The PDK used here is ASAP7 with modified .lib files: the timing, capacitance and power values were changed, while the .lef, .gds and wire RC files are unchanged. All results below are for the modified .lib, and differ from what the original PDK gives.

<file path="src/rtl/pipelined_segment_adder.sv">
// rtl/pipelined_segment_adder.sv - pipelined segmented WIDTH-bit add/subtract on a valid/ready stream
// Optional feature macro: PSA_OVERFLOW_FLAG_EN (adds out_ovf, signed overflow flag).
// Layer 0 captures the operands (b already inverted for subtract). Layer k+1 holds
// the result of carry segment k. Upper operand bits ride along in skew registers
// and finished low sum bits are forwarded, so each layer adds only SEG bits.
module pipelined_segment_adder #(
  parameter int WIDTH  = 128,
  parameter int STAGES = 4
) (
  input  logic             clk,
  input  logic             rst,
  input  logic             in_valid,
  output logic             in_ready,
  input  logic [WIDTH-1:0] in_a,
  input  logic [WIDTH-1:0] in_b,
  input  logic             in_cin,
  input  logic             in_sub,
  output logic             out_valid,
  input  logic             out_ready,
  output logic [WIDTH-1:0] out_sum,
  output logic             out_cout
`ifdef PSA_OVERFLOW_FLAG_EN
  ,
  output logic             out_ovf
`endif
);

  localparam int SEG = WIDTH / STAGES;

  // Per-layer state: valid, carry into the next segment, accumulated low sum bits.
  logic             vld_q [STAGES+1];
  logic             cy_q  [STAGES+1];
  logic [WIDTH-1:0] sum_q [STAGES+1];
  // Operand skew registers; the last adder layer consumes them, so no copy past it.
  logic [WIDTH-1:0] a_q   [STAGES];
  logic [WIDTH-1:0] b_q   [STAGES];
  // Segment k result including its carry-out in the top bit.
  logic [SEG:0]     seg_d [STAGES];
  logic             advance;

  // The whole pipe moves together; it only holds when the output is full and blocked.
  assign advance   = !vld_q[STAGES] || out_ready;
  assign in_ready  = advance;
  assign out_valid = vld_q[STAGES];
  assign out_sum   = sum_q[STAGES];
  assign out_cout  = cy_q[STAGES];

  for (genvar k = 0; k < STAGES; k++) begin : g_seg
    assign seg_d[k] = {1'b0, a_q[k][k*SEG +: SEG]}
                    + {1'b0, b_q[k][k*SEG +: SEG]}
                    + {{SEG{1'b0}}, cy_q[k]};
  end

  // Operand capture and segment-by-segment carry propagation, held on stall.
  always_ff @(posedge clk) begin
    if (rst) begin
      for (int k = 0; k <= STAGES; k++) begin
        vld_q[k] <= 1'b0;
        cy_q[k]  <= 1'b0;
        sum_q[k] <= '0;
      end
      for (int k = 0; k < STAGES; k++) begin
        a_q[k] <= '0;
        b_q[k] <= '0;
      end
    end else if (advance) begin
      vld_q[0] <= in_valid;
      // Subtract is a + ~b + 1, so the carry-in is forced and in_cin ignored.
      cy_q[0]  <= in_sub | in_cin;
      sum_q[0] <= '0;
      a_q[0]   <= in_a;
      b_q[0]   <= in_sub ? ~in_b : in_b;
      for (int k = 0; k < STAGES; k++) begin
        vld_q[k+1]                 <= vld_q[k];
        cy_q[k+1]                  <= seg_d[k][SEG];
        sum_q[k+1]                 <= sum_q[k];
        sum_q[k+1][k*SEG +: SEG]   <= seg_d[k][SEG-1:0];
      end
      for (int k = 0; k < STAGES - 1; k++) begin
        a_q[k+1] <= a_q[k];
        b_q[k+1] <= b_q[k];
      end
    end
  end

`ifdef PSA_OVERFLOW_FLAG_EN
  logic ovf_q;

  // Carry into the MSB is a^b^sum at that bit; overflow is it XOR the carry out.
  always_ff @(posedge clk) begin
    if (rst) begin
      ovf_q <= 1'b0;
    end else if (advance) begin
      ovf_q <= a_q[STAGES-1][WIDTH-1] ^ b_q[STAGES-1][WIDTH-1]
             ^ seg_d[STAGES-1][SEG-1] ^ seg_d[STAGES-1][SEG];
    end
  end

  assign out_ovf = ovf_q;
`endif

endmodule
</file>
<file path="config.mk">
export PLATFORM = asap7
export DESIGN_NAME = pipelined_segment_adder
export DESIGN_NICKNAME = d
export VERILOG_FILES = /design/src/rtl/pipelined_segment_adder.sv
export SDC_FILE = /design/constraint.sdc
export NUM_CORES = 1
export LEC_CHECK = 0
export BUFFER_PORTS_ARGS = -buffer_cell BUFx4_ASAP7_75t_R
export CAP_MARGIN = 20
export CELL_PAD_IN_SITES_DETAIL_PLACEMENT = 1
export CELL_PAD_IN_SITES_GLOBAL_PLACEMENT = 1
export CORE_ASPECT_RATIO = 0.8
export CORE_MARGIN = 0.5
export CORE_UTILIZATION = 45
export CORNER = WC
export DETAILED_ROUTE_END_ITERATION = 8
export GPL_TIMING_DRIVEN = 0
export PLACE_DENSITY_LB_ADDON = 0.2
export SYNTH_ARGS = -nofsm -noshare
export SYNTH_HDL_FRONTEND = slang
export SYNTH_SLANG_ARGS = --single-unit
export WC_NLDM_LIB_FILES = /design/modified/asap7sc7p5t_AO_RVT_SS_nldm_211120.lib /design/modified/asap7sc7p5t_INVBUF_RVT_SS_nldm_220122.lib /design/modified/asap7sc7p5t_OA_RVT_SS_nldm_211120.lib /design/modified/asap7sc7p5t_SIMPLE_RVT_SS_nldm_211120.lib /design/modified/asap7sc7p5t_SEQ_RVT_SS_nldm_220123.lib
</file>
<file path="constraint.sdc">
# times in ps, capacitances in fF
create_clock -name clk -period 1500 [get_ports clk]
set_clock_uncertainty 10 [all_clocks]
set_input_delay 225 -clock clk [delete_from_list [all_inputs] [get_ports clk]]
set_output_delay 225 -clock clk [all_outputs]
set_load 3 [all_outputs]
</file>
<file path="asap7_excerpts/config.mk">
# Excerpt of asap7/config.mk
# A value set with ?= is a default, which the design's own settings replace.
export DONT_USE_CELLS          = *x1p*_ASAP7* *xp*_ASAP7*
export DONT_USE_CELLS          += SDF* ICG*
export MIN_ROUTING_LAYER       ?= M2
export MIN_CLK_ROUTING_LAYER   ?= M4
export MAX_ROUTING_LAYER       ?= M7
</file>
<file path="asap7_excerpts/tech.lef">
# Excerpt of asap7/lef/asap7_tech_1x_201209.lef
LAYER M2
  TYPE ROUTING ;
  DIRECTION HORIZONTAL ;
  WIDTH 0.018 ;
  PITCH 0.045 0.036 ;
END M2
LAYER M3
  TYPE ROUTING ;
  DIRECTION VERTICAL ;
  PITCH 0.036 ;
  WIDTH 0.018 ;
END M3
LAYER M4
  TYPE ROUTING ;
  DIRECTION HORIZONTAL ;
  PITCH 0.048 ;
  WIDTH 0.024 ;
END M4
LAYER M5
  TYPE ROUTING ;
  DIRECTION VERTICAL ;
  PITCH 0.048 ;
  WIDTH 0.024 ;
END M5
LAYER M6
  TYPE ROUTING ;
  DIRECTION HORIZONTAL ;
  PITCH 0.064 ;
  WIDTH 0.032 ;
END M6
LAYER M7
  TYPE ROUTING ;
  DIRECTION VERTICAL ;
  PITCH 0.064 ;
  WIDTH 0.032 ;
  TYPE ROUTING ;
  DIRECTION VERTICAL ;
END M7
# Excerpt of asap7/lef/asap7sc7p5t_28_R_1x_220121a.lef
SITE asap7sc7p5t
  CLASS CORE ;
  SIZE 0.054 BY 0.270 ;
END asap7sc7p5t
</file>
<file path="asap7_excerpts/setRC.tcl">
# Excerpt of asap7/setRC.tcl
# kohm/um and fF/um, for estimates until the routed wires are extracted.
set_layer_rc -layer M2 -resistance 4.62311E-02 -capacitance 1.84542E-01
set_layer_rc -layer M3 -resistance 3.63251E-02 -capacitance 1.53955E-01
set_layer_rc -layer M4 -resistance 2.03083E-02 -capacitance 1.89434E-01
set_layer_rc -layer M5 -resistance 1.93005E-02 -capacitance 1.71593E-01
set_layer_rc -layer M6 -resistance 1.18619E-02 -capacitance 1.76146E-01
set_layer_rc -layer M7 -resistance 1.25311E-02 -capacitance 1.47030E-01
set_wire_rc -signal -resistance 3.23151E-02 -capacitance 1.73323E-01
set_wire_rc -clock -resistance 5.13971E-02 -capacitance 1.44549E-01
</file>
<file path="asap7_excerpts/modified/cells.lib">
/* modified .lib (not the original values) */
/* Excerpt of the modified library that the flow read. Cells: for some kinds of gate, the type with
   the most instances after synthesis of the first run. It also covers part of the worst setup path
   after layout of the first run. Delay tables are given for some arcs of that path, cut to the rows
   and columns near its slews and loads. Further tables are examples, with their first few index
   points only. Units and nominal conditions, the same in each file, are given once. Everything else
   is left out. */
/* /design/modified/asap7sc7p5t_AO_RVT_SS_nldm_211120.lib (modified) */
library (asap7sc7p5t_AO_RVT_SS_nldm_211120) {
  delay_model : table_lookup;
  capacitive_load_unit (1,ff);
  leakage_power_unit : "1pW";
  time_unit : "1ps";
  voltage_unit : "1V";
  input_threshold_pct_fall : 50;
  input_threshold_pct_rise : 50;
  nom_voltage : 0.63;
  output_threshold_pct_fall : 50;
  output_threshold_pct_rise : 50;
  slew_lower_threshold_pct_fall : 10;
  slew_lower_threshold_pct_rise : 10;
  slew_upper_threshold_pct_fall : 90;
  slew_upper_threshold_pct_rise : 90;
  lu_table_template (delay_template_7x7_x1) {
    variable_1 : input_net_transition;
    variable_2 : total_output_net_capacitance;
  }
  cell (AO21x1_ASAP7_75t_R) {
    area : 0.08748;
    leakage_power () {
      value : 1627.48;
    }
    pin (Y) {
      direction : output;
      function : "(A1 * A2) + (B)";
      max_capacitance : 46.08;
      timing () {
        related_pin : "A1";
        timing_sense : positive_unate;
        timing_type : combinational;
        cell_rise (delay_template_7x7_x1) {
          index_1 ("5, 10");
          index_2 ("0.72, 1.44, 2.88");
          values ( \
            "24.7757, 30.0478, 39.7611", \
            "26.0436, 31.3188, 41.0306" \
          );
        }
      }
    }
    pin (A1) {
      direction : input;
      capacitance : 0.463055;
      rise_capacitance : 0.463055;
      fall_capacitance : 0.456354;
    }
    pin (A2) {
      direction : input;
      capacitance : 0.475427;
      rise_capacitance : 0.475213;
      fall_capacitance : 0.475427;
    }
    pin (B) {
      direction : input;
      capacitance : 0.476227;
      rise_capacitance : 0.472807;
      fall_capacitance : 0.476227;
    }
  }
}
/* /design/modified/asap7sc7p5t_INVBUF_RVT_SS_nldm_220122.lib (modified) */
library (asap7sc7p5t_INVBUF_RVT_SS_nldm_211120) {
  lu_table_template (delay_template_7x7_x1) {
    variable_1 : input_net_transition;
    variable_2 : total_output_net_capacitance;
  }
  cell (BUFx2_ASAP7_75t_R) {
    area : 0.0729;
    leakage_power () {
      value : 3224.89;
    }
    pin (Y) {
      direction : output;
      function : "A";
      max_capacitance : 92.16;
    }
    pin (A) {
      direction : input;
      capacitance : 0.49637;
      rise_capacitance : 0.49637;
      fall_capacitance : 0.496248;
    }
  }
  cell (BUFx4f_ASAP7_75t_R) {
    area : 0.11664;
    pin (Y) {
      direction : output;
      function : "A";
      max_capacitance : 184.32;
      timing () {
        related_pin : "A";
        timing_sense : positive_unate;
        timing_type : combinational;
        cell_rise (delay_template_7x7_x1) {
          index_1 ("20, 40, 80");
          index_2 ("5.76, 11.52, 23.04");
          values ( \
            "41.1416, 52.7368, 75.4054", \
            "49.2297, 60.8125, 83.5141", \
            "60.9795, 72.737, 95.547" \
          );
        }
      }
    }
    pin (A) {
      direction : input;
      capacitance : 0.92964;
      rise_capacitance : 0.92964;
      fall_capacitance : 0.928861;
    }
  }
  cell (INVx1_ASAP7_75t_R) {
    area : 0.04374;
    leakage_power () {
      value : 982.95;
    }
    pin (Y) {
      direction : output;
      function : "!A";
      max_capacitance : 46.08;
      timing () {
        related_pin : "A";
        timing_sense : negative_unate;
        timing_type : combinational;
        cell_rise (delay_template_7x7_x1) {
          index_1 ("20, 40");
          index_2 ("1.44, 2.88, 5.76");
          values ( \
            "20.0288, 29.3156, 47.7034", \
            "26.8262, 36.9058, 55.3468" \
          );
        }
      }
    }
    pin (A) {
      direction : input;
      capacitance : 0.480376;
      rise_capacitance : 0.480376;
      fall_capacitance : 0.479833;
    }
  }
}
/* /design/modified/asap7sc7p5t_OA_RVT_SS_nldm_211120.lib (modified) */
library (asap7sc7p5t_OA_RVT_SS_nldm_211120) {
  lu_table_template (delay_template_7x7_x1) {
    variable_1 : input_net_transition;
    variable_2 : total_output_net_capacitance;
  }
  power_lut_template (power_template_7x7_x1) {
    variable_1 : input_transition_time;
    variable_2 : total_output_net_capacitance;
  }
  cell (OA211x2_ASAP7_75t_R) {
    area : 0.11664;
    leakage_power () {
      value : 3793.58;
    }
    pin (Y) {
      direction : output;
      function : "(A1 * B * C) + (A2 * B * C)";
      max_capacitance : 92.16;
      timing () {
        related_pin : "A1";
        timing_sense : positive_unate;
        timing_type : combinational;
        cell_rise (delay_template_7x7_x1) {
          index_1 ("5, 10, 20");
          index_2 ("1.44, 2.88");
          values ( \
            "46.914, 55.0044", \
            "48.6345, 56.7051", \
            "52.3065, 60.4006" \
          );
        }
      }
      internal_power () {
        related_pin : "C";
        when : "(!A1 * A2 * B)";
        rise_power (power_template_7x7_x1) {
          index_1 ("5, 10, 20");
          index_2 ("1.44, 2.88, 5.76");
          values ( \
            "0.15574, 0.159822, 0.165624", \
            "0.155008, 0.159101, 0.164958", \
            "0.153719, 0.158137, 0.163912" \
          );
        }
      }
    }
    pin (A1) {
      direction : input;
      capacitance : 0.475144;
      rise_capacitance : 0.472557;
      fall_capacitance : 0.475144;
    }
    pin (A2) {
      direction : input;
      capacitance : 0.505473;
      rise_capacitance : 0.505473;
      fall_capacitance : 0.505001;
    }
    pin (B) {
      direction : input;
      capacitance : 0.383189;
      rise_capacitance : 0.383189;
      fall_capacitance : 0.377932;
    }
    pin (C) {
      direction : input;
      capacitance : 0.393914;
      rise_capacitance : 0.393914;
      fall_capacitance : 0.386682;
    }
  }
}
/* /design/modified/asap7sc7p5t_SIMPLE_RVT_SS_nldm_211120.lib (modified) */
library (asap7sc7p5t_SIMPLE_RVT_SS_nldm_211120) {
  lu_table_template (delay_template_7x7_x1) {
    variable_1 : input_net_transition;
    variable_2 : total_output_net_capacitance;
  }
  power_lut_template (power_template_7x7_x1) {
    variable_1 : input_transition_time;
    variable_2 : total_output_net_capacitance;
  }
  cell (AND2x2_ASAP7_75t_R) {
    area : 0.08748;
    leakage_power () {
      value : 4313.66;
    }
    pin (Y) {
      direction : output;
      function : "(A * B)";
      max_capacitance : 92.16;
      timing () {
        related_pin : "A";
        timing_sense : positive_unate;
        timing_type : combinational;
        cell_rise (delay_template_7x7_x1) {
          index_1 ("5, 10");
          index_2 ("1.44, 2.88, 5.76");
          values ( \
            "30.8814, 37.0735, 47.9796", \
            "32.4376, 38.6267, 49.5404" \
          );
        }
      }
    }
    pin (A) {
      direction : input;
      capacitance : 0.353522;
      rise_capacitance : 0.353522;
      fall_capacitance : 0.345352;
    }
    pin (B) {
      direction : input;
      capacitance : 0.387407;
      rise_capacitance : 0.387012;
      fall_capacitance : 0.387407;
    }
  }
  cell (MAJx2_ASAP7_75t_R) {
    area : 0.13122;
    leakage_power () {
      value : 4116.69;
    }
    pin (Y) {
      direction : output;
      function : "(A * B) + (A * C) + (B * C)";
      max_capacitance : 92.16;
      timing () {
        related_pin : "A";
        timing_sense : positive_unate;
        timing_type : combinational;
        cell_rise (delay_template_7x7_x1) {
          index_1 ("5, 10");
          index_2 ("1.44, 2.88");
          values ( \
            "35.5152, 42.1114", \
            "37.2236, 43.8015" \
          );
        }
      }
    }
    pin (A) {
      direction : input;
      capacitance : 0.389116;
      rise_capacitance : 0.388916;
      fall_capacitance : 0.389116;
    }
    pin (B) {
      direction : input;
      capacitance : 0.732361;
      rise_capacitance : 0.726481;
      fall_capacitance : 0.732361;
    }
    pin (C) {
      direction : input;
      capacitance : 0.617835;
      rise_capacitance : 0.617835;
      fall_capacitance : 0.61664;
    }
  }
  cell (NAND2x1_ASAP7_75t_R) {
    area : 0.08748;
    leakage_power () {
      value : 999.502;
    }
    pin (Y) {
      direction : output;
      function : "(!A) + (!B)";
      max_capacitance : 46.08;
      timing () {
        related_pin : "A";
        timing_sense : negative_unate;
        timing_type : combinational;
        cell_rise (delay_template_7x7_x1) {
          index_1 ("5, 10");
          index_2 ("0.72, 1.44");
          values ( \
            "14.9452, 19.6842", \
            "16.5869, 21.3665" \
          );
        }
      }
      internal_power () {
        related_pin : "B";
        rise_power (power_template_7x7_x1) {
          index_1 ("5, 10, 20");
          index_2 ("0.72, 1.44");
          values ( \
            "0.190446, 0.196403", \
            "0.182624, 0.190083", \
            "0.176551, 0.180574" \
          );
        }
      }
    }
    pin (A) {
      direction : input;
      capacitance : 0.758417;
      rise_capacitance : 0.758417;
      fall_capacitance : 0.731784;
    }
    pin (B) {
      direction : input;
      capacitance : 0.758044;
      rise_capacitance : 0.757969;
      fall_capacitance : 0.758044;
    }
  }
  cell (NOR2x1_ASAP7_75t_R) {
    area : 0.08748;
    leakage_power () {
      value : 2515.71;
    }
    pin (Y) {
      direction : output;
      function : "(!A * !B)";
      max_capacitance : 46.08;
      timing () {
        related_pin : "A";
        timing_sense : negative_unate;
        timing_type : combinational;
        cell_fall (delay_template_7x7_x1) {
          index_1 ("40, 80, 160");
          index_2 ("1.44, 2.88");
          values ( \
            "31.1794, 39.5562", \
            "42.7688, 54.1159", \
            "59.4096, 75.3699" \
          );
        }
      }
    }
    pin (A) {
      direction : input;
      capacitance : 0.855587;
      rise_capacitance : 0.830914;
      fall_capacitance : 0.855587;
    }
    pin (B) {
      direction : input;
      capacitance : 0.869645;
      rise_capacitance : 0.869645;
      fall_capacitance : 0.868077;
    }
  }
  cell (OR2x2_ASAP7_75t_R) {
    area : 0.08748;
    leakage_power () {
      value : 1931.11;
    }
    pin (Y) {
      direction : output;
      function : "(A) + (B)";
      max_capacitance : 92.16;
      timing () {
        related_pin : "A";
        timing_sense : positive_unate;
        timing_type : combinational;
        cell_rise (delay_template_7x7_x1) {
          index_1 ("5, 10");
          index_2 ("1.44, 2.88, 5.76");
          values ( \
            "28.095, 33.8098, 44.153", \
            "30.1231, 35.8325, 46.2083" \
          );
        }
      }
    }
    pin (A) {
      direction : input;
      capacitance : 0.340584;
      rise_capacitance : 0.334543;
      fall_capacitance : 0.340584;
    }
    pin (B) {
      direction : input;
      capacitance : 0.350511;
      rise_capacitance : 0.350511;
      fall_capacitance : 0.349787;
    }
  }
  cell (XOR2x2_ASAP7_75t_R) {
    area : 0.16038;
    leakage_power () {
      value : 4114.41;
    }
    pin (Y) {
      direction : output;
      function : "(A * !B) + (!A * B)";
      max_capacitance : 92.16;
      timing () {
        related_pin : "A";
        timing_sense : positive_unate;
        timing_type : combinational;
        when : "!B";
        cell_rise (delay_template_7x7_x1) {
          index_1 ("5, 10");
          index_2 ("1.44, 2.88");
          values ( \
            "23.6495, 28.0208", \
            "24.6923, 29.0542" \
          );
        }
      }
    }
    pin (A) {
      direction : input;
      capacitance : 0.804892;
      rise_capacitance : 0.744332;
      fall_capacitance : 0.804892;
    }
    pin (B) {
      direction : input;
      capacitance : 0.856098;
      rise_capacitance : 0.856098;
      fall_capacitance : 0.848494;
    }
  }
}
/* /design/modified/asap7sc7p5t_SEQ_RVT_SS_nldm_220123.lib (modified) */
library (asap7sc7p5t_SEQ_RVT_SS_nldm_220123) {
  lu_table_template (delay_template_7x7) {
    variable_1 : input_net_transition;
    variable_2 : total_output_net_capacitance;
  }
  power_lut_template (passive_power_template_7x1) {
    variable_1 : input_transition_time;
  }
  cell (DFFHQNx1_ASAP7_75t_R) {
    area : 0.2916;
    leakage_power () {
      value : 3683.44;
    }
    pin (QN) {
      direction : output;
      function : "IQN";
      max_capacitance : 46.08;
      timing () {
        related_pin : "CLK";
        timing_sense : non_unate;
        timing_type : rising_edge;
        cell_rise (delay_template_7x7) {
          index_1 ("20, 40");
          index_2 ("0.72, 1.44, 2.88");
          values ( \
            "83.3064, 91.8532, 105.868", \
            "90.921, 99.4672, 113.482" \
          );
        }
      }
    }
    pin (CLK) {
      direction : input;
      capacitance : 0.442172;
      rise_capacitance : 0.442101;
      fall_capacitance : 0.442172;
      internal_power () {
        when : "(!D * !QN)";
        fall_power (passive_power_template_7x1) {
          index_1 ("5, 10, 20");
          values ( \
            "0.789778, 0.786098, 0.778929" \
          );
        }
      }
    }
    pin (D) {
      direction : input;
      capacitance : 0.519479;
      rise_capacitance : 0.519479;
      fall_capacitance : 0.51347;
    }
    ff (IQN,IQNN) {
      clocked_on : "CLK";
      next_state : "!D";
    }
  }
}
</file>
Results with the modified .lib:
; Word level (Yosys, flattened, before mapping)
; Memories as Yosys holds them, arrays and structs flattened.
; Index checks and enable logic that the tools add are counted.
[op_classes]
n_addsub = 8
div_mod_pow = 0
n_mul = 0
n_eq_ne = 0
muxes = 33
bitwise_logic = 29
order_cmp = 0
shift = 0
n_reduce_logical = 2
[ops]
columns = op, n
row1 = 128-bit two-way mux, 14
row2 = 32-bit by 32-bit adder with 33-bit output, 4
row3 = 33-bit by 1-bit adder with 33-bit output, 4
row4 = 32-bit two-way mux, 4
row5 = 128-bit inverter, 1
row6 = 1-bit bitwise OR, 28
row7 = 1-bit two-way mux, 15
row8 = 1-bit logical NOT, 1
row9 = 1-bit logical OR, 1
[word_totals]
latch_bits = 0
register_bits = 0
ram_bits = 1674
mem_count = 5
mem_bits_ro = 0
output_inout_bits = 131
elab_cells = 77
[mem_list]
columns = memory, depth, word_bits, read_ports, rd_ports_with_merged_regs, wr, line_no
row1 = sum_q, 5, 128, 5, 0, 5, 33  ; logic [WIDTH-1:0] sum_q [STAGES+1];
row2 = a_q, 4, 128, 4, 0, 4, 35  ; logic [WIDTH-1:0] a_q [STAGES];
row3 = b_q, 4, 128, 4, 0, 4, 36  ; logic [WIDTH-1:0] b_q [STAGES];
row4 = cy_q, 5, 1, 5, 0, 5, 32  ; logic cy_q [STAGES+1];
row5 = vld_q, 5, 1, 5, 0, 5, 31  ; logic vld_q [STAGES+1];

; Logic depth before layout (Yosys ltp)
; Gate-level depths: netlist of the first run.
[logic_depth]
ltp_word = 7
ltp_mapped = 14

; Least setup slack after synthesis of the first run
; No wires, ideal clock.
[synth_timing]
path_kind = register -> register
from = memory cy_q[1][0] (netlist: cy_q[0][1])
to = memory sum_q[2][60]
stages_incl_launch_ff = 15
setup_time_ps = 9.4
required_time_ps = 1480.6
slack_ps = 749.4
n_path_buf = 1
t_arrival_ps = 731.2
period_less_slack_ps = 750.6
cell_sequence = DFFHQNx1 > INVx1 > FAx1 > INVx1 > FAx1 > MAJx2 > MAJx2 > OA211x2 > OA21x2 > OA211x2 > OA21x2 > OR3x1 > AND4x1 > OR3x1 > BUFx6f
[synth_rtl]
columns = item, line_no
row1 = start: declaration, 32
row2 = end: declaration, 33

; Cells and area after synthesis of the first run, for the excerpt's cell types
[synth_cell_usage]
columns = lib_cell, n, total_area_um2
row1 = DFFHQNx1, 970, 282.852
row2 = OA211x2, 912, 106.376
row3 = NAND2x1, 886, 77.507
row4 = INVx1, 573, 25.063
row5 = BUFx2, 329, 23.984
row6 = OR2x2, 200, 17.496
row7 = XOR2x2, 199, 31.916
row8 = MAJx2, 132, 17.321
row9 = AND2x2, 42, 3.674
row10 = AO21x1, 37, 3.237
row11 = NOR2x1, 17, 1.487
row12 = BUFx4f, 2, 0.233
row13 = other types (27), 564, 75.670
row14 = total, 4863, 666.816

; Slew, load and delay along the final worst setup path of the first run
; Extracted parasitics: loads include the wires, and delays are computed at the effective capacitance, not at the whole load.
[layout_launch]
path_kind = register -> output
launch_clock_arrival_ps = 160.7
[layout_arcs]
columns = lib_cell, arc, edge_in_out, wire_delay_in_ps, input_transition_ps, output_load_fF, cell_delay_ps
row1 = DFFHQNx1, CLK->QN, rise->rise, 0.0, 28.3, 2.10, 101.4
row2 = NOR2x1, A->Y, rise->fall, 0.1, 54.4, 1.46, 35.4
row3 = INVx1, A->Y, fall->rise, 0.1, 34.3, 1.77, 27.2
row4 = BUFx4f, A->Y, rise->rise, 0.1, 34.2, 5.84, 46.8
row5 = BUFx2, A->Y, rise->rise, 0.7, 33.1, 12.70, 83.2
row6 = BUFx2, A->Y, rise->rise, 2.1, 124.2, 10.10, 101.3
row7 = BUFx2, A->Y, rise->rise, 1.7, 99.2, 16.41, 117.9
row8 = BUFx4, A->Y, rise->rise, 6.3, 158.5, 4.16, 97.4
[layout_capture]
t_arrival_ps = 783.9
required_time_ps = 1265.0
slack_ps = 481.1

Results with the modified .lib:
==> results of run 1 <==
-- report_power, final --
group	switching [uW]	leakage (uW)	internal, uW
logic	81.9	9.63	135
clock network	217	1.01	405
registers	25.9	3.07	1140
total	324	13.7	1680
-- worst max path at each step --
stage	cells past startpoint	slack (ps)	endpoint	start
2_1_floorplan	14	749	sum_q[2][60]$_SDFFCE_PN0P_	cy_q[0][1]$_SDFFCE_PN0P_
3_3_place_gp	8	503	in_ready	out_ready
3_5_place_dp	8	502	in_ready	out_ready
4_1_cts	7	473	in_ready	vld_q[0][4]$_SDFFCE_PN0P_
5_1_grt	7	447	in_ready	vld_q[0][4]$_SDFFCE_PN0P_
6_report	7	481	in_ready	vld_q[0][4]$_SDFFCE_PN0P_
-- per-stage QoR --
stage | hold WS [ps] | std cells | power, uW
after global placement | 78.79 | 5572 | 1430
after floorplan | 75.85 | 4863 | 1373
after detailed placement | 79.74 | 5572 | 1431
after global routing | 73.59 | 5675 | 2049
after CTS | 73.47 | 5675 | 2020
final | 74.27 | 5675 | 2018
-- critical path: stages (launching register included) --
cell                  delay [ps]
DFFHQNx1_ASAP7_75t_R         101
NOR2x1_ASAP7_75t_R            35
INVx1_ASAP7_75t_R             27
BUFx4f_ASAP7_75t_R            47
BUFx2_ASAP7_75t_R             83
BUFx2_ASAP7_75t_R            101
BUFx2_ASAP7_75t_R            118
BUFx4_ASAP7_75t_R             97
-- synthesized netlist by cell type --
cell type / n
AND4x1_ASAP7_75t_R: 22
BUFx4f_ASAP7_75t_R: 2
AOI22x1_ASAP7_75t_R: 1
INVx1_ASAP7_75t_R: 573
OR4x1_ASAP7_75t_R: 18
AND3x1_ASAP7_75t_R: 17
BUFx6f_ASAP7_75t_R: 2
BUFx2_ASAP7_75t_R: 329
OA21x2_ASAP7_75t_R: 131
XNOR2x2_ASAP7_75t_R: 180
MAJx2_ASAP7_75t_R: 132
NAND3x1_ASAP7_75t_R: 4
OA22x2_ASAP7_75t_R: 12
BUFx3_ASAP7_75t_R: 1
OR2x2_ASAP7_75t_R: 200
AND5x1_ASAP7_75t_R: 5
AO221x1_ASAP7_75t_R: 1
OA33x2_ASAP7_75t_R: 1
AOI211x1_ASAP7_75t_R: 5
OA222x2_ASAP7_75t_R: 2
OA31x2_ASAP7_75t_R: 8
AOI221x1_ASAP7_75t_R: 1
FAx1_ASAP7_75t_R: 8
AO21x1_ASAP7_75t_R: 37
NOR2x1_ASAP7_75t_R: 17
AO31x2_ASAP7_75t_R: 2
AO211x2_ASAP7_75t_R: 6
OA211x2_ASAP7_75t_R: 912
OA221x2_ASAP7_75t_R: 3
NOR3x1_ASAP7_75t_R: 1
DFFHQNx1_ASAP7_75t_R: 970
OAI22x1_ASAP7_75t_R: 67
OR5x1_ASAP7_75t_R: 5
OAI21x1_ASAP7_75t_R: 12
XOR2x2_ASAP7_75t_R: 199
OR3x1_ASAP7_75t_R: 32
NAND2x1_ASAP7_75t_R: 886
AOI21x1_ASAP7_75t_R: 17
AND2x2_ASAP7_75t_R: 42
-- flip-flops by register name, indices dropped and copies added, names as in the netlist --
signal / count
a_q: 320
b_q: 320
cy_q: 5
sum_q: 320
vld_q: 5
-- routing by layer --
metal  wire [um]  vias up  GRT usage [%]  part of all wire [%]
M1             -    17153              -                     -
M7             0        -              0                     0
M6             0        0              0                     0
M4          1347      425          2.467                   7.6
M3          8370     2241          26.63                    47
M2          7501    25851          32.89                    42
M5           492        0          2.383                   2.8
-- final cells by class --
class                   count  share of cell area, %
multi-input cells        2986                  44.91
clock inverters            46                 0.5328
plain buffers             334                  3.305
clock buffers              57                  3.271
flip-flops and latches    970                  38.00
inverters                 573                  3.367
repair buffers            391                  5.361
well taps                 318                  1.246
-- cells by family after synthesis --
family / after synthesis / synth area share, %
xor+xnor: 379 / 9.116
compound gates: 1218 / 21.60
simple gates: 1249 / 16.57
buf+inv: 907 / 7.447
fa+ha+maj: 140 / 2.842
flops: 970 / 42.42
==> results.toml, run 1 <==
[clock_tree]
post_cts_resized = 0
cts_buffer_depth = 3
clk_pin_slew_worst_paths_ps = 28
tritoncts_buffers = 55
clock_tree.htree_level_count = 2
cts_tree = "done"
post_cts.repair.setup_buffers = 0
count_of_clock_tree_sinks = 970
cts_hold_buf = 0
cts_root_buf = "BUFx16f_ASAP7_75t_R"
worst_skew_pair.late_latency_ps = 163

[min_path]
worst_hold_path.endpoint = "vld_q[0][4]$_SDFFCE_PN0P_"
min-delay-path-class = "flip-flop to flip-flop"
timing.hold.worst.start = "vld_q[0][3]$_SDFFCE_PN0P_"
hold_depth = 1

[timing]
final-setup-viol-count = 0
slew_viol_final = 0
grt_setup_unrepaired = "no"
fmaxAchievable_mhz = 981.5
timing.setup.tns_ps = 0
report.final.hold_viol_count = 0
tightest_slew_ps = 226.5
post-route-worst-setup-slack_ps = 481.1
layout_min_cycle_time_ps = 1019
finalCritPeriodShare_pct = 67.92
max-slew-margin-rel_pct = 29.22

[die]
core-area_um2 = 1474
top_level_ports = 393
die_height_um = 35.43
initial_core_util_pct = 45.24
die_w_um = 44.04
site_row_count = 127
fp.dieArea_um2 = 1560

[global_route]
largest_net_degree_at_the_start_of_global_routing = 24
global_route_total_usage_across_every_layer_pct = 13.24
grt_pass1_vias = 41183
grt_pass1_wl_um = 25260
overflow = 0

[place]
detailed_place_hpwl_um = 13900
post-place-ws_ps = 502.0
numPortBuffers = 391
gp_routability_congestion = 0.5986
placed_cell_area_um2 = 716.0

[route]
postRouteWirelength_um = 17710
avgViaCountPerCell = 8.048
final_antenna_net_count = 0
drt_iter0_drc = 1217
drc = 0
dr_total_vias = 45670
detail_route.first_pass.iterations = 5
wl_per_cell_um = 3.121

[yosys]
synth.top_cell.area_share_pct = 42.42
synth.yosys.warnings = 1
synth.yosys.seq_area_share_pct = 42.42
post_synth_main_area_contributors = "DFFHQNx1_ASAP7_75t_R 42%, OA211x2_ASAP7_75t_R 16%, NAND2x1_ASAP7_75t_R 12%"
synthesized_instance_count = 4863
yosysTopAreaCell = "DFFHQNx1_ASAP7_75t_R"
synth-seq-cells = 970
post_synth_num_cell_types = 39
postSynthNetCount = 5133
syn_area_cell_um2 = 0.1371
netlist_area_pre_place_um2 = 666.8

[critical_path]
setup.reg_to_reg.worst_slack_ps = 662
cp_data_required_time_ps = 1265
cp.arrival_ps = 784
timing.critical_path.to_type = "primary output"
reg2regPathDepth = 13
worst_setup_path_start_kind = "flip-flop"
regToRegEndpoint = "cy_q[0][1]$_SDFFCE_PN0P_"
regToRegStartpoint = "b_q[0][0]$_SDFFCE_PN0P_"
cp_max_fo = 10
setup.worst_path.class = "flip-flop to primary output"

[cells_and_area]
n_antenna_cell = 0
sequential_cell_area_um2 = 282.9
num-nets-final = 5581
drive_above_1_share_pct = 49.41
final_cell_mix = "970 x DFFHQNx1_ASAP7_75t_R, 912 x OA211x2_ASAP7_75t_R, 886 x NAND2x1_ASAP7_75t_R"
design_area_um2 = 744.3
final_core_utilization_pct = 50.50
final.fill_count = 9432
flow.area_growth_from_synthesis_pct = 11.62
most_common_library_cell_in_the_layout_ignoring_fill_and_taps = "DFFHQNx1_ASAP7_75t_R"
multiInputGateArea_um2 = 334.3

[run_status]
outcome = "completed"

[run]
maxCapViolations = 0

[power_and_ir_drop]
power.ir.vdd_worst_v = 0.001625
leakage_uw = 13.72
power_per_cell_area_nw_per_um2 = 2711
No activity file was read; power rests on OpenSTA's default activity.
==> run 2, diff against run 1 <==
CORE_UTILIZATION = 44   (was 45)
clock period = 850 ps   (was 1500 ps; I/O delays follow)
Results with the modified .lib:
==> run 2 against run 1 <==
Against the previous run:
- register-to-register slack worse by 640 ps
- clock power is 73% higher
- first-iteration DRC count is 3.7% lower
- worst setup slack worse by 460 ps
- utilization is 0.92 points lower
- critical path depth is 4 higher
- via count is 0.44% lower
- power is 75% higher
==> results.toml, run 2 (synthesis results as in run 1) <==
[critical_path]
timing.critical_path.to_type = "flip-flop"
crit_chain = "INVx1 > FAx1 > MAJx2 > OA221x2 > OA31x2 > OA21x2 > OA21x2 > OA221x2 > OR5x1 > AND3x1 > AOI211x1"
worst_setup_path_endpoint = "cy_q[0][1]$_SDFFCE_PN0P_"
biggest_cell_delay_along_the_critical_path_ps = 120
setup.reg_to_reg.worst_slack_ps = 22
reg2regPathDepth = 11
regToRegStartpoint = "b_q[0][1]$_SDFFCE_PN0P_"
cp.depth = 11
cp_max_fo = 5
regToRegEndpoint = "cy_q[0][1]$_SDFFCE_PN0P_"
setup.worst_path.class = "flip-flop to flip-flop"
cp_data_required_time_ps = 972
cp-startpoint = "b_q[0][1]$_SDFFCE_PN0P_"
path_buf_inv = 1
crit_path_top_delay_cell = "DFFHQNx1_ASAP7_75t_R"
worst_setup_path_start_kind = "flip-flop"
crit_family = "compound AO/OA/AOI/OAI gates"
cp.arrival_ps = 951

[die]
initial_core_util_pct = 44.39
fp.dieArea_um2 = 1595
core-area_um2 = 1502
site_row_count = 128
die_w_um = 44.52
top_level_ports = 393
die_height_um = 35.82

[global_route]
grt_pass1_vias = 41229
largest_net_degree_at_the_start_of_global_routing = 26
grt_pass1_wl_um = 25160
global_route_total_usage_across_every_layer_pct = 12.95
overflow = 0

[timing]
max-slew-margin-rel_pct = 33.90
hold-worst-slack_ps = 29.94
tightest_slew_ps = 211.5
layout_min_cycle_time_ps = 828.3
timing.setup.tns_ps = 0
final-setup-viol-count = 0
report.final.hold_viol_count = 0
slew_viol_final = 0
finalCritPeriodShare_pct = 97.45
grt_setup_unrepaired = "yes"
fmaxAchievable_mhz = 1207

[cells_and_area]
drive_above_1_share_pct = 49.51
post_layout_nonfiller_instances = 5677
final_core_utilization_pct = 49.57
most_common_library_cell_in_the_layout_ignoring_fill_and_taps = "DFFHQNx1_ASAP7_75t_R"
flow.area_growth_from_synthesis_pct = 11.69
multiInputGateArea_um2 = 334.3
final_cell_mix = "970 x DFFHQNx1_ASAP7_75t_R, 912 x OA211x2_ASAP7_75t_R, 886 x NAND2x1_ASAP7_75t_R"
num-nets-final = 5581
sequential_cell_area_um2 = 282.9
n_antenna_cell = 0
final.fill_count = 9578
largest_registers = "a_q (320), b_q (320), sum_q (320)"

[min_path]
min-delay-path-class = "primary input to flip-flop"

[power_and_ir_drop]
power_per_cell_area_nw_per_um2 = 4747
leakage_uw = 13.71
power.ir.vdd_worst_v = 0.003502
total_power_uw = 3536

[clock_tree]
cts_buffer_depth = 3
count_of_clock_tree_sinks = 970
tritoncts_buffers = 54
cts_hold_buf = 0
cts_tree = "done"
clk_pin_slew_worst_paths_ps = 28
cts_root_buf = "BUFx16f_ASAP7_75t_R"
worst_skew_pair.late_latency_ps = 162
clock_tree.htree_level_count = 2

[route]
wl_per_cell_um = 3.120
final_antenna_net_count = 0
drc = 0
avgViaCountPerCell = 8.009
detail_route.first_pass.iterations = 4
drt_iter0_drc = 1172
postRouteWirelength_um = 17710
dr_total_vias = 45469

[place]
place.detailed.instances = 5575
gp_routability_congestion = 0.6035
numPortBuffers = 391
detailed_place_hpwl_um = 13970

[run_status]
outcome = "completed"

[run]
maxCapViolations = 0
==> run 2: cell count changes in the layout (fill, tap and decap cells not counted), sizes merged <==
cell     previous run  this run
INV               617       614
CKINVDC             2         5
BUF               782       781
==> run 2: layout make-up <==
type                    count  area share, %
inverters                 573          3.367
repair buffers            393          5.382
clock buffers              55          3.152
plain buffers             333          3.305
well taps                 321          1.257
flip-flops and latches    970          37.98
multi-input cells        2986          44.89
clock inverters            46         0.6715
==> run 2: worst min-delay path by stage <==
| stage | depth (start not counted) | to | slack (ps) | start |
|---|---|---|---|---|
| after floorplan | 1 | vld_q[0][4]$_SDFFCE_PN0P_ | 76 | vld_q[0][3]$_SDFFCE_PN0P_ |
| after global placement | 1 | sum_q[2][45]$_SDFFCE_PN0P_ | 79 | sum_q[2][45]$_SDFFCE_PN0P_ |
| after detailed placement | 1 | sum_q[2][45]$_SDFFCE_PN0P_ | 79 | sum_q[2][45]$_SDFFCE_PN0P_ |
| after CTS | 3 | sum_q[4][127]$_DFFE_PP_ | 16 | rst |
| after global routing | 2 | a_q[0][19]$_SDFFCE_PN0P_ | 20 | in_a[19] |
| final | 3 | sum_q[4][127]$_DFFE_PP_ | 30 | rst |
==> run 2: where the power goes <==
group	total, uW	internal [uW]	switching, uW
sequential	2060	2010	46.3
clock	1080	696	387
combinational	392	239	143
total	3540	2950	577
==> run 2: through the flow <==
stage | area, um^2 | setup slack (ps)
after floorplan | 666.8 | 99.43
after global placement | 716.1 | 31.01
after detailed placement | 716.1 | 28.52
after CTS | 744.6 | 7.490
after global routing | 744.8 | -1.460
final | 744.8 | 21.68
==> run 2: metal layers <==
| metal | wire length [um] | global-route usage, % | vias up |
|---|---|---|---|
| M3 | 8406 | 26.44 | 2128 |
| M2 | 7526 | 31.67 | 25778 |
| M7 | 0 | 0 | - |
| M4 | 1293 | 2.629 | 408 |
| M6 | 3 | 0 | 0 |
| M5 | 483 | 2.147 | 4 |
| M1 | - | - | 17151 |
==> run 2: timing repair <==
action / 4_1_cts / 5_1_grt
resized for setup: 4 / 1
setup buffers: 0 / 2
setup endpoints to repair: 1 / 2
pin swaps: 0 / 2
endpoints found under the hold margin: 0 / 0
==> run 2: tightest hold or removal path: stages <==
cell and delay [ps]:
BUFx4_ASAP7_75t_R 51, AO21x1_ASAP7_75t_R 33, AOI21x1_ASAP7_75t_R 12
==> run 3, diff against run 2 <==
CORE_UTILIZATION = 45   (was 44)
clock period = 795 ps   (was 850 ps; I/O delays follow)
Results with the modified .lib:
==> run 3 against run 2 <==
Against the previous run:
- the flow now finishes with violations (setup timing)
- register-to-register slack worse by 31 ps
- sequential share of layout area down 0.12 points
- utilization rose by 1.1 points
- combinational power increased by 7.7%
==> results.toml, run 3 (synthesis results as in run 1) <==
[run_status]
outcome = "finished with violations"
violations = "setup timing"

[die]
top_level_ports = 393
initial_core_util_pct = 45.24
site_row_count = 127
die_w_um = 44.04
core-area_um2 = 1474
die_height_um = 35.43
fp.dieArea_um2 = 1560

[timing]
finalCritPeriodShare_pct = 101.1
slew_viol_final = 0
report.final.hold_viol_count = 0
grt_setup_unrepaired = "yes"
max-slew-margin-rel_pct = 31.24
fmaxAchievable_mhz = 1244
tightest_slew_ps = 220.0
layout_min_cycle_time_ps = 804.0
final-setup-viol-count = 4
post-route-worst-setup-slack_ps = -8.999
hold-worst-slack_ps = 19.10

[critical_path]
reg2regPathDepth = 14
crit_path_top_delay_cell = "DFFHQNx1_ASAP7_75t_R"
crit_family = "compound AO/OA/AOI/OAI gates"
cp.arrival_ps = 910
cp_max_fo = 3
crit_chain = "INVx2 > FAx1 > INVx1 > FAx1 > MAJx2 > OA211x2 > OR4x1 > OA21x2 > OA21x2 > OA21x2 > BUFx6f > OA21x2 > XOR2x2 > OAI22x1"
regToRegStartpoint = "cy_q[0][3]$_SDFFCE_PN0P_"
cp.depth = 14
cp-startpoint = "cy_q[0][3]$_SDFFCE_PN0P_"
worst_setup_path_start_kind = "flip-flop"
cpMostUsedCell = "OA21x2_ASAP7_75t_R"
timing.critical_path.to_type = "flip-flop"
path_buf_inv = 3
cp_data_required_time_ps = 901
setup.worst_path.class = "flip-flop to flip-flop"
biggest_cell_delay_along_the_critical_path_ps = 97

[cells_and_area]
num-nets-final = 5609
n_antenna_cell = 0
most_common_library_cell_in_the_layout_ignoring_fill_and_taps = "DFFHQNx1_ASAP7_75t_R"
flow.area_growth_from_synthesis_pct = 12.04
largest_registers = "a_q (320), b_q (320), sum_q (320)"
final_cell_mix = "970 x DFFHQNx1_ASAP7_75t_R, 912 x OA211x2_ASAP7_75t_R, 886 x NAND2x1_ASAP7_75t_R"
post_layout_nonfiller_instances = 5703
drive_above_1_share_pct = 49.75

[clock_tree]
cts_root_buf = "BUFx16f_ASAP7_75t_R"
cts_tree = "done"
worst_skew_pair.late_latency_ps = 160
cts_hold_buf = 0
clock_tree.htree_level_count = 2
clk_pin_slew_worst_paths_ps = 31
tritoncts_buffers = 55
count_of_clock_tree_sinks = 970
cts_buffer_depth = 3

[route]
dr_total_vias = 45844
wl_per_cell_um = 3.112
drc = 0
drt_iter0_drc = 1191
postRouteWirelength_um = 17750
avgViaCountPerCell = 8.039
final_antenna_net_count = 0
detail_route.first_pass.iterations = 5

[place]
gp_routability_congestion = 0.5986
place.detailed.instances = 5572
detailed_place_hpwl_um = 13900
post-place-ws_ps = -27.39
numPortBuffers = 391

[power_and_ir_drop]
total_switching_power_uw = 612.3
power.clock.fraction_pct = 30.9
leakage_uw = 13.84
power.ir.vdd_worst_v = 0.003064
power_per_cell_area_nw_per_um2 = 5084
netSwitchingFraction_pct = 16.12
share_seq_of_total_power_pct = 58.0
comb_power_share_pct = 11.1
intPower_uw = 3172
total_power_uw = 3798

[global_route]
grt_pass1_wl_um = 25300
largest_net_degree_at_the_start_of_global_routing = 24
grt_pass1_vias = 41258
overflow = 0
global_route_total_usage_across_every_layer_pct = 13.26

[min_path]
hold_depth = 3
min-delay-path-class = "primary input to flip-flop"
timing.hold.worst.start = "rst"

[run]
maxCapViolations = 0
==> run 3: changes by cell type in the layout (fill, tap and decap cells not counted), sizes merged <==
cell,before,now
INV,614,617
BUF,781,810
CKINVDC,5,2
==> run 3: per-stage QoR <==
stage / utilization (%) / setup TNS, ps / cell area [um^2]
floorplan: - / 0 / 666.8
global placement: 48.58 / -41.47 / 716.0
detailed placement: 48.58 / -50.26 / 716.0
CTS: 50.63 / -39.06 / 746.2
global route: 50.69 / -112.1 / 747.1
finish: 50.69 / -24.15 / 747.1
==> run 3: cell type report <==
type,instances,area (um^2)
fillers,9453,726.8
multi-input cells,2986,334.3
flip-flops and latches,970,282.9
repair buffers,421,42.76
inverters,573,25.12
plain buffers,332,24.47
clock buffers,57,24.35
well taps,318,9.273
clock inverters,46,3.966
==> run 3: layer usage <==
layer,routed length [um],global-route usage (%)
M4,1357,2.555
M5,493,2.383
M2,7515,32.83
M3,8383,26.68
M6,0,0
M7,0,0
==> run 3: worst paths after layout <==
path                                endpoint  slack (ps)
setup / recovery     sum_q[4][122]$_DFFE_PP_          -9
hold / removal    sum_q[3][80]$_SDFFCE_PN0P_          19
setup reg to reg     sum_q[4][122]$_DFFE_PP_          -9
hold reg to reg    vld_q[0][4]$_SDFFCE_PN0P_          76
==> run 3: what timing repair did <==
item | CTS | global route
setup buffers | 19 | 11
pin swaps | 29 | 30
endpoints found under the hold margin | 0 | 0
gates resized for setup | 8 | 1
setup endpoints to repair | 9 | 13
==> run 3: power groups by stage <==
stage          Combinational (uW)  Clock (uW)  Sequential [uW]
3_5_place_dp                  418           0             2270
6_report                      422        1170             2200
2_1_floorplan                 320           0             2260
4_1_cts                       421        1180             2200
5_1_grt                       438        1210             2200
3_3_place_gp                  416           0             2270
==> run 3: worst register-to-register path, stage by stage, from the launching register on <==
cell and delay, ps:
DFFHQNx1_ASAP7_75t_R 97, INVx2_ASAP7_75t_R 22, FAx1_ASAP7_75t_R 38, INVx1_ASAP7_75t_R 26, FAx1_ASAP7_75t_R 55, MAJx2_ASAP7_75t_R 69
OA211x2_ASAP7_75t_R 66, OR4x1_ASAP7_75t_R 64, OA21x2_ASAP7_75t_R 55, OA21x2_ASAP7_75t_R 55, OA21x2_ASAP7_75t_R 62, BUFx6f_ASAP7_75t_R 41
OA21x2_ASAP7_75t_R 46, XOR2x2_ASAP7_75t_R 31, OAI22x1_ASAP7_75t_R 25
